--- config.mk ---
export PLATFORM = asap7
export DESIGN_NAME = vga_sync
export DESIGN_NICKNAME = d
export VERILOG_FILES = /design/src/rtl/vga_sync.sv
export SDC_FILE = /design/constraint.sdc
export NUM_CORES = 1
export LEC_CHECK = 0
export ABC_AREA = 0
export BUFFER_PORTS_ARGS = -buffer_cell BUFx2_ASAP7_75t_R
export CORE_MARGIN = 2
export CORE_UTILIZATION = 55
export CORNER = TC
export CTS_BUF_LIST = BUFx2_ASAP7_75t_R
export CTS_CLUSTER_DIAMETER = 8
export DETAILED_ROUTE_END_ITERATION = 10
export GPL_TIMING_DRIVEN = 1
export PLACE_DENSITY_LB_ADDON = 0.1
export SLEW_MARGIN = 5
export SYNTH_ARGS = -nofsm -noshare
export SYNTH_HDL_FRONTEND = slang
export SYNTH_SLANG_ARGS = --single-unit
--- constraint.sdc ---
# times in ps, capacitances in fF
create_clock -name clk -period 330 [get_ports clk]
set_input_delay 16.5 -clock clk [delete_from_list [all_inputs] [get_ports clk]]
set_output_delay 16.5 -clock clk [all_outputs]
set_load 5 [all_outputs]
--- src/rtl/vga_sync.sv ---
// Raster timing generator: pixel-rate enable, horizontal/vertical scan counters and sync decodes.
// Define VGA_SYNC_OUTREG_EN to register hsync/vsync/video_on on each pixel tick (one-pixel lag).
module vga_sync #(
    parameter int H_DISPLAY = 640,
    parameter int H_FRONT   = 16,
    parameter int H_SYNC    = 96,
    parameter int H_BACK    = 48,
    parameter int V_DISPLAY = 480,
    parameter int V_FRONT   = 10,
    parameter int V_SYNC    = 2,
    parameter int V_BACK    = 33,
    parameter int CLK_DIV   = 4
) (
    input  logic       clk,
    input  logic       reset,
    output logic       p_tick,
    output logic [9:0] x,
    output logic [9:0] y,
    output logic       hsync,
    output logic       vsync,
    output logic       video_on,
    output logic       frame_tick
);

    localparam int H_TOTAL = H_DISPLAY + H_FRONT + H_SYNC + H_BACK;
    localparam int V_TOTAL = V_DISPLAY + V_FRONT + V_SYNC + V_BACK;
    localparam int DIV_W   = $clog2(CLK_DIV);

    localparam logic [DIV_W-1:0] DIV_LAST = DIV_W'(CLK_DIV - 1);
    localparam logic [9:0] H_LAST     = 10'(H_TOTAL - 1);
    localparam logic [9:0] V_LAST     = 10'(V_TOTAL - 1);
    localparam logic [9:0] H_SYNC_LO  = 10'(H_DISPLAY + H_FRONT);
    localparam logic [9:0] H_SYNC_HI  = 10'(H_DISPLAY + H_FRONT + H_SYNC - 1);
    localparam logic [9:0] V_SYNC_LO  = 10'(V_DISPLAY + V_FRONT);
    localparam logic [9:0] V_SYNC_HI  = 10'(V_DISPLAY + V_FRONT + V_SYNC - 1);
    localparam logic [9:0] H_VIS      = 10'(H_DISPLAY);
    localparam logic [9:0] V_VIS      = 10'(V_DISPLAY);

    logic [DIV_W-1:0] div;
    logic [9:0]       h;
    logic [9:0]       v;
    logic             h_end;
    logic             v_end;
    logic             hsync_d;
    logic             vsync_d;
    logic             video_on_d;

    assign p_tick = (div == DIV_LAST);
    assign h_end  = (h == H_LAST);
    assign v_end  = (v == V_LAST);

    // NOTE: reset is tested first so it overrides any tick or wrap in the same cycle;
    // all state updates use non-blocking assignments so every counter sees pre-edge values.
    always_ff @(posedge clk) begin
        if (reset) begin
            div <= '0;
            h   <= '0;
            v   <= '0;
        end else begin
            div <= p_tick ? '0 : div + DIV_W'(1);
            if (p_tick) begin
                h <= h_end ? '0 : h + 10'd1;
                if (h_end) begin
                    v <= v_end ? '0 : v + 10'd1;
                end
            end
        end
    end

    assign x          = h;
    assign y          = v;
    assign frame_tick = p_tick && h_end && v_end;

    assign hsync_d    = !((h >= H_SYNC_LO) && (h <= H_SYNC_HI));
    assign vsync_d    = !((v >= V_SYNC_LO) && (v <= V_SYNC_HI));
    assign video_on_d = (h < H_VIS) && (v < V_VIS);

`ifdef VGA_SYNC_OUTREG_EN
    logic hsync_q;
    logic vsync_q;
    logic video_on_q;

    // Loaded once per pixel, so these trail x/y by exactly one pixel period.
    always_ff @(posedge clk) begin
        if (reset) begin
            hsync_q    <= 1'b1;
            vsync_q    <= 1'b1;
            video_on_q <= 1'b0;
        end else if (p_tick) begin
            hsync_q    <= hsync_d;
            vsync_q    <= vsync_d;
            video_on_q <= video_on_d;
        end
    end

    assign hsync    = hsync_q;
    assign vsync    = vsync_q;
    assign video_on = video_on_q;
`else
    assign hsync    = hsync_d;
    assign vsync    = vsync_d;
    assign video_on = video_on_d;
`endif

endmodule

==> results of run 1 <==
==> state kept, by name, summed over array words and instances, names as in the netlist <==
signal	count
y	10
div	2
x	10
==> logic make-up (layout without fill, tap and decap cells) <==
kind of cell,after synthesis,in the layout
DFF,22,22
xor gates and xnor gates,5,5
buffers and inverters,25,59
AOI/OAI and AO/OA,20,20
and+or+nand+nor,61,61
==> synthesized netlist by cell type <==
library cell  count  area share (%)
OA21x2            4             2.5
XNOR2x1           2             2.1
AND3x1           14             7.5
DFFHQNx1         22              39
BUFx6f            1            0.89
XNOR2x2           2             2.0
OA211x2           2             1.4
AOI21x1           4             2.9
OR5x1             4             2.9
OR2x2             4             2.1
OR3x1             7             3.8
NOR2x1            6             3.2
AND2x4            1            0.89
AND4x1            4             2.5
OR4x1             6             3.8
NAND2x1           8             4.3
INVx1            21             5.6
AO21x1            6             3.2
BUFx3             1            0.54
BUFx2             2            0.89
XOR2x2            1            0.98
OAI21x1           4             2.9
AND2x2            7             3.8
==> worst paths after layout <==
path              start    endpoint  slack (ps)  cells after the start
setup / recovery   x[6]  frame_tick          25                      5
hold / removal    reset        y[9]           9                      4
setup reg to reg   x[1]        y[9]          31                      6
hold reg to reg    x[2]        x[2]          69                      2
==> placed cells by master, fill, tap and decap left out, types with 2 or more instances in the layout <==
cell	n
OR4x1	6
BUFx3	7
XNOR2x2	2
AO21x1	6
NOR2x1	5
DFFHQNx1	22
XNOR2x1	2
AND3x1	14
INVx1	21
AND4x1	4
OR2x2	4
AOI21x1	4
OA211x2	2
OA21x2	4
OR5x1	4
BUFx2	31
AND2x2	7
OR3x1	7
NAND2x1	8
OAI21x1	4
==> layer usage <==
metal / track usage, % / vias up / share of wire (%)
M5: 1.247 / 0 / 2.7
M6: 0 / 0 / 0
M1: - / 514 / -
M4: 2.417 / 20 / 10
M2: 10.65 / 649 / 39
M7: 0 / - / 0
M3: 8.580 / 64 / 48
==> power groups by stage <==
stage               logic, mW  clock network, mW  registers, mW
finish                0.00654             0.0327         0.0802
global route          0.00686             0.0357         0.0802
CTS                   0.00654             0.0330         0.0802
detailed placement    0.00613                  0         0.0838
global placement      0.00607                  0         0.0838
floorplan             0.00442                  0         0.0839
==> critical path: cells and delay by family, from the launching register on <==
family,cells,cell delay [ps]
AND/OR/NAND/NOR,4,139
flip-flops,1,73
buffers and inverters,1,28
==> cell type report <==
type	count	area [um2]	area share, %
Multi-Input combinational cell	86	8.646	43.32
Tap cell	38	1.108	5.552
Clock buffer	3	0.2187	1.096
Timing Repair Buffer	35	2.654	13.29
Inverter	21	0.9185	4.602
Sequential cell	22	6.415	32.14
==> per-stage QoR <==
step	util, %	setup slack, ps	cell area (um2)
after floorplan	-	50.47	16.30
after global placement	69.64	41.43	19.10
after detailed placement	69.64	37.41	19.10
after CTS	71.19	0.7711	19.52
after global routing	72.78	14.31	19.96
final	72.78	24.70	19.96
==> what timing repair did <==
| item | in CTS | in global routing |
|---|---|---|
| setup endpoints to repair | 1 | 1 |
| setup buffers | 0 | 5 |
| hold buffers | 2 | 0 |
| gates resized for setup | 1 | 0 |
| cloned | 0 | 0 |
| hold endpoints to repair | 3 | 0 |
==> flow_summary.yaml, run 1 <==
final_layout:
  layout.nets: 171
  antenna_cells: 0
  drive_gt1_share_pct: 35.93
  layout.cells.non_filler: 205
  fillers: 172
  area_growth_pct: 22.45
route:
  ant_nets: 0
  via_per_inst: 6.083
  num_vias: 1247
  wl_m4_um: 34
  wl_um: 339
  first_pass_iters: 4
  drt-m2-wl_um: 133
  wl_per_cell_um: 1.654
  wl_m3_um: 162
  drt_iter0_drc: 39
  drcViolationCount: 0
outcome:
  outcome: "finished, final reports clean"
place:
  hpwlAfterDp_um: 259
  gp_congestion: 0.5201
  port_buffers: 26
  place_inst: 195
synthesis:
  synth_area_um2: 16.30
  ys_warn_count: 1
  synth_nets: 135
  synthSimpleGateAreaFrac_pct: 34.70
  ys_seq_elements: 22
  synth_compound_area_share_pct: 12.88
  syn_inst: 133
  ys_types: 23
  synth_comb_area_leader: "simple AND/OR/NAND/NOR gates"
  syn_area_per_cell_um2: 0.1226
  seq_area_frac_synth_pct: 39.36
  synth_fa_ha_area_share_pct: 0
  synth_xor_area_share_pct: 5.098
sta:
  whs_ps: 8.966
  fin_crit_ps: 305.3
  hold_viol: 0
  drv_slew: 0
  fmax_ghz: 3.275
  skew_ps: 3.470
  finalSetupTns_ps: 0
  setup_viol: 0
  timing.final.crit_share_pct: 92.52
  relSlewSlack_pct: 61.25
  worst_slew_pin_slew_ps: 124.0
  rsz0062_at_grt: "false"
global_route:
  overflow: 0
  grt_pass1_vias: 1154
  grt_pass1_wl_um: 548
  grt_usage_pct: 4.683
  grt_max_degree: 19
floorplanning:
  initial_core_util_pct: 59.43
  num_rows: 19
  io_pins: 27
  core_area_um2: 27.43
  die_h_um: 9.444
  die_area_um2: 89.19
  die_w_um: 9.444
cts:
  clockRootBuffer: "BUFx2"
  clk_latency_ps: 47
  path_clk_slew_ps: 36
  cts_sinks: 22
  cts_buffer_depth: 2
  cts.htree.levels: 1
  numCtsBuffers: 3
  cts_tree: "built"
job:
  cap_viol_max_count: 0
pwr:
  switching_share_pct: 22.95
  p_switching_mw: 0.02740
  peakVddDrop_v: 0.003314
  p_comb_share_pct: 5.5
  pwr-share-seq_pct: 67.2
  cellLeakagePower_nw: 20.36
  internal_power_mw: 0.09198
  p_per_area_nw_per_um2: 5982
  power_mw: 0.1194
  p_clk_share_pct: 27.4
min_path:
  hold_class: "input port to register"
worst_setup_path:
  path_cells: "NAND2x1 > OR5x1 > NOR2x2 > AND3x1 > BUFx2"
  path_class: "register to output port"
  crit_path_end_kind: "output port"
  path_max_fanout: 5
  cp-start-kind: "register"
  cp.arrival_ps: 289
  worstPathRequired_ps: 314
  critPathSlowestCell: "DFFHQNx1"
  critPathMaxStageDelay_ps: 73
Power figures use the tool's default switching activity.
==> run 2, diff against run 1 <==
- CORE_MARGIN: 2 -> 1.2
==> flow_summary.yaml, run 2 (same netlist as run 1, synthesis figures left out) <==
route:
  ant_nets: 0
  first_pass_iters: 2
  wl_m4_um: 28
  drt_iter0_drc: 44
  via_per_inst: 6.038
  drt-m2-wl_um: 128
  num_vias: 1262
  wl_um: 312
  drcViolationCount: 0
  wl_m3_um: 145
  wl_per_cell_um: 1.493
pwr:
  internal_power_mw: 0.09309
  p_switching_mw: 0.02868
  peakVddDrop_v: 0.003154
  p_clk_share_pct: 28.4
  pwr-share-seq_pct: 65.6
  switching_share_pct: 23.55
  p_per_area_nw_per_um2: 6005
  p_comb_share_pct: 6.0
  cellLeakagePower_nw: 20.96
global_route:
  grt_usage_pct: 6.306
  overflow: 0
  grt_pass1_vias: 1162
  grt_pass1_wl_um: 504
  grt_max_degree: 19
cts:
  clk_latency_ps: 48
  cts_buffer_depth: 2
  numCtsBuffers: 3
  cts_tree: "built"
  cts.htree.levels: 1
  path_clk_slew_ps: 38
  clockRootBuffer: "BUFx2"
  cts_sinks: 22
floorplanning:
  die_h_um: 7.844
  num_rows: 19
  core_area_um2: 27.70
  io_pins: 27
  die_area_um2: 61.53
  initial_core_util_pct: 58.84
  die_w_um: 7.844
worst_setup_path:
  crit_path_end_kind: "output port"
  r2r_setup_slack_ps: 35
  path_class: "register to output port"
  path_cells: "OR5x1 > OR2x2 > NOR2x2 > AND3x1 > BUFx2"
  critPathMaxStageDelay_ps: 69
  critPathSlowestCell: "DFFHQNx1"
  path_buf_inv: 1
  worstPathRequired_ps: 314
  cp_top_family: "simple AND/OR/NAND/NOR gates"
  path_max_fanout: 10
  cp.arrival_ps: 301
  cp-start-kind: "register"
sta:
  relSlewSlack_pct: 60.92
  timing.final.crit_share_pct: 96.06
  whs_ps: 4.087
  worst_slew_pin_slew_ps: 125.1
  rsz0062_at_grt: "false"
  setup_viol: 0
  fin_crit_ps: 317.0
  fmax_ghz: 3.154
  hold_viol: 0
  skew_ps: 4.303
  drv_slew: 0
  finalSetupTns_ps: 0
  fin_ws_ps: 12.99
place:
  place_worst_setup_slack_ps: 37.04
  gp_congestion: 0.4855
  port_buffers: 26
  hpwlAfterDp_um: 227.7
final_layout:
  antenna_cells: 0
  final_cell_mix: "31 x BUFx2, 22 x DFFHQNx1, 21 x INVx1"
  drive_gt1_share_pct: 37.43
  fillers: 151
  layout_commonest_cell: "BUFx2"
  layout.nets: 174
  area_growth_pct: 24.42
min_path:
  hold_class: "input port to register"
job:
  cap_viol_max_count: 0
outcome:
  outcome: "finished, final reports clean"
[run 2: cell count changes in the layout (fill, tap and decap cells not counted)]
cell,previous run,this run
INVx2,0,1
BUFx3,7,10
[run 2: path summary, 6_finish.rpt]
check             startpoint  depth (start not counted)          to
setup / recovery        x[1]                          5  frame_tick
hold / removal         reset                          4        y[9]
setup reg to reg        x[1]                          6        y[7]
hold reg to reg         y[9]                          2        y[9]
[run 2: worst min-delay path: stages]
cell     delay, ps
BUFx2           13
BUFx2           18
BUFx2           18
AOI21x1          7
[run 2: layer usage]
metal	share of wire, %	global-route usage [%]
M6	0	0
M4	9.0	2.410
M5	3.2	1.907
M2	41	15.13
M3	46	11.53
M7	0	0
[run 2: stage by stage]
step / cells / instance area, um2 / util (%) / power (mW)
after global placement: 196 / 19.19 / 69.26 / 0.08979
after detailed placement: 196 / 19.19 / 69.26 / 0.08983
after CTS: 202 / 19.67 / 71.00 / 0.1217
after global routing: 209 / 20.28 / 73.21 / 0.1245
final: 209 / 20.28 / 73.21 / 0.1218
after floorplan: 133 / 16.30 / - / 0.08831
[run 2: timing repair]
action                                 CTS  global route
setup endpoints to repair                1             1
endpoints found under the hold margin    3             0
hold buffers                             2             0
pin swaps                                0             1
setup buffers                            0             7
resized for setup                        1             0
[run 2: final cells by class]
type / count / area [um2] / share of cell area, %
tap: 38 / 1.108 / 5.464
sequential: 22 / 6.415 / 31.63
clock inverter: 1 / 0.05832 / 0.2876
timing repair buffer: 38 / 2.916 / 14.38
multi-input combinational: 86 / 8.646 / 42.63
inverter: 21 / 0.9185 / 4.529
clock buffer: 3 / 0.2187 / 1.078
[run 2: power by group through the flow]
stage | sequential (mW) | combinational (mW) | clock [mW]
floorplan | 0.0839 | 0.00442 | 0
global placement | 0.0838 | 0.00599 | 0
detailed placement | 0.0838 | 0.00603 | 0
CTS | 0.0802 | 0.00641 | 0.0351
global route | 0.0799 | 0.00767 | 0.0370
finish | 0.0798 | 0.00731 | 0.0346
==> run 3, diff against run 2 <==
- PLACE_DENSITY: unset -> 0.91
- PLACE_DENSITY_LB_ADDON: 0.1 -> unset
==> flow_summary.yaml, run 3 (same netlist as run 1, synthesis figures left out) <==
final_layout:
  antenna_cells: 0
  area_growth_pct: 23.97
  final_cell_mix: "31 x BUFx2, 22 x DFFHQNx1, 21 x INVx1"
  layout.nets: 173
  layout.cells.non_filler: 208
  layout_commonest_cell: "BUFx2"
  drive_gt1_share_pct: 37.06
pwr:
  p_switching_mw: 0.02888
  power_mw: 0.1220
  switching_share_pct: 23.67
  cellLeakagePower_nw: 20.85
  peakVddDrop_v: 0.004454
  internal_power_mw: 0.09311
  p_clk_share_pct: 28.9
  p_comb_share_pct: 5.4
  pwr-share-seq_pct: 65.7
  p_per_area_nw_per_um2: 6038
min_path:
  holdPathStages: 4
  hold_class: "input port to register"
sta:
  fin_ws_ps: 21.60
  relSlewSlack_pct: 62.40
  whs_ps: 8.462
  drv_slew: 0
  skew_ps: 5.862
  fin_crit_ps: 308.4
  rsz0062_at_grt: "false"
  timing.final.crit_share_pct: 93.45
  worst_slew_pin_slew_ps: 120.3
  finalSetupTns_ps: 0
  hold_viol: 0
  fmax_ghz: 3.243
  setup_viol: 0
global_route:
  overflow: 0
  grt_pass1_wl_um: 518
  grt_max_degree: 19
  grt_usage_pct: 6.656
  grt_pass1_vias: 1185
route:
  wl_per_cell_um: 1.514
  drt_iter0_drc: 43
  via_per_inst: 6.077
  ant_nets: 0
  first_pass_iters: 2
  num_vias: 1264
  wl_um: 315
  drcViolationCount: 0
outcome:
  outcome: "finished, final reports clean"
worst_setup_path:
  path_max_fanout: 6
  worstPathRequired_ps: 314
  cp.arrival_ps: 292
  regToRegEndpoint: "y[9]"
  reg2regPathDepth: 6
  crit_path_end_kind: "output port"
  r2r_setup_slack_ps: 29
  cp-start-kind: "register"
  crit_start: "div[1]"
  r2r_start: "div[1]"
  path_class: "register to output port"
  crit_path_end: "frame_tick"
floorplanning:
  die_h_um: 7.844
  initial_core_util_pct: 58.84
  core_area_um2: 27.70
  io_pins: 27
  die_w_um: 7.844
  die_area_um2: 61.53
  num_rows: 19
cts:
  path_clk_slew_ps: 40
  cts.htree.levels: 1
  cts_sinks: 22
  cts_tree: "built"
  clk_latency_ps: 50
  numCtsBuffers: 3
  clockRootBuffer: "BUFx2"
  cts_buffer_depth: 2
place:
  port_buffers: 26
  hpwlAfterDp_um: 242.2
  gp_congestion: 0.5174
  place_worst_setup_slack_ps: 37.78
  place_inst: 196
job:
  cap_viol_max_count: 0
run 3: layout make-up:
type | count | area, um2
multi-input cells | 86 | 8.646
inverters | 21 | 0.9185
clock buffers | 3 | 0.2187
clock inverters | 1 | 0.07290
well taps | 38 | 1.108
repair buffers | 37 | 2.829
flip-flops and latches | 22 | 6.415
fillers | 142 | 7.494
run 3: power groups by stage:
stage	Sequential [mW]	Combinational, mW	Clock, mW
6_report	0.0802	0.00656	0.0353
5_1_grt	0.0802	0.00689	0.0378
4_1_cts	0.0801	0.00655	0.0356
3_5_place_dp	0.0838	0.00617	0
3_3_place_gp	0.0838	0.00601	0
2_1_floorplan	0.0839	0.00442	0
run 3: repair_timing:
action                                  in CTS  in global routing
resized for setup                            1                  0
hold buffers                                 2                  0
endpoints found under the setup margin       1                  1
endpoints found under the hold margin        3                  0
setup buffers                                1                  5
pin swaps                                    0                  1
run 3: worst min-delay path by stage:
stage / to / slack, ps / from
2_1_floorplan: y[9] / 11 / reset
3_3_place_gp: y[9] / 34 / reset
3_5_place_dp: y[9] / 37 / reset
4_1_cts: x[8] / 8 / reset
5_1_grt: x[8] / 9 / reset
6_report: x[8] / 8 / reset
run 3: worst max-delay path, stage by stage, from the launching register on:
cell,delay (ps)
DFFHQNx1,73
OR5x1,58
OR2x2,36
NOR2x2,19
AND3x1,28
BUFx2,28
run 3: metal layers:
layer  wire, um  global-route usage (%)  vias to the layer above
M7            0                       0                        -
M6            0                       0                        0
M5           12                   1.624                        0
M4           34                   3.581                       21
M3          156                   13.84                       74
M2          112                   13.44                      650
M1            -                       -                      519
run 3: per-stage QoR:
step,area (um2),utilization [%]
after floorplan,16.30,-
after global placement,19.19,69.26
after detailed placement,19.19,69.26
after CTS,19.77,71.37
after global routing,20.21,72.95
final,20.21,72.95
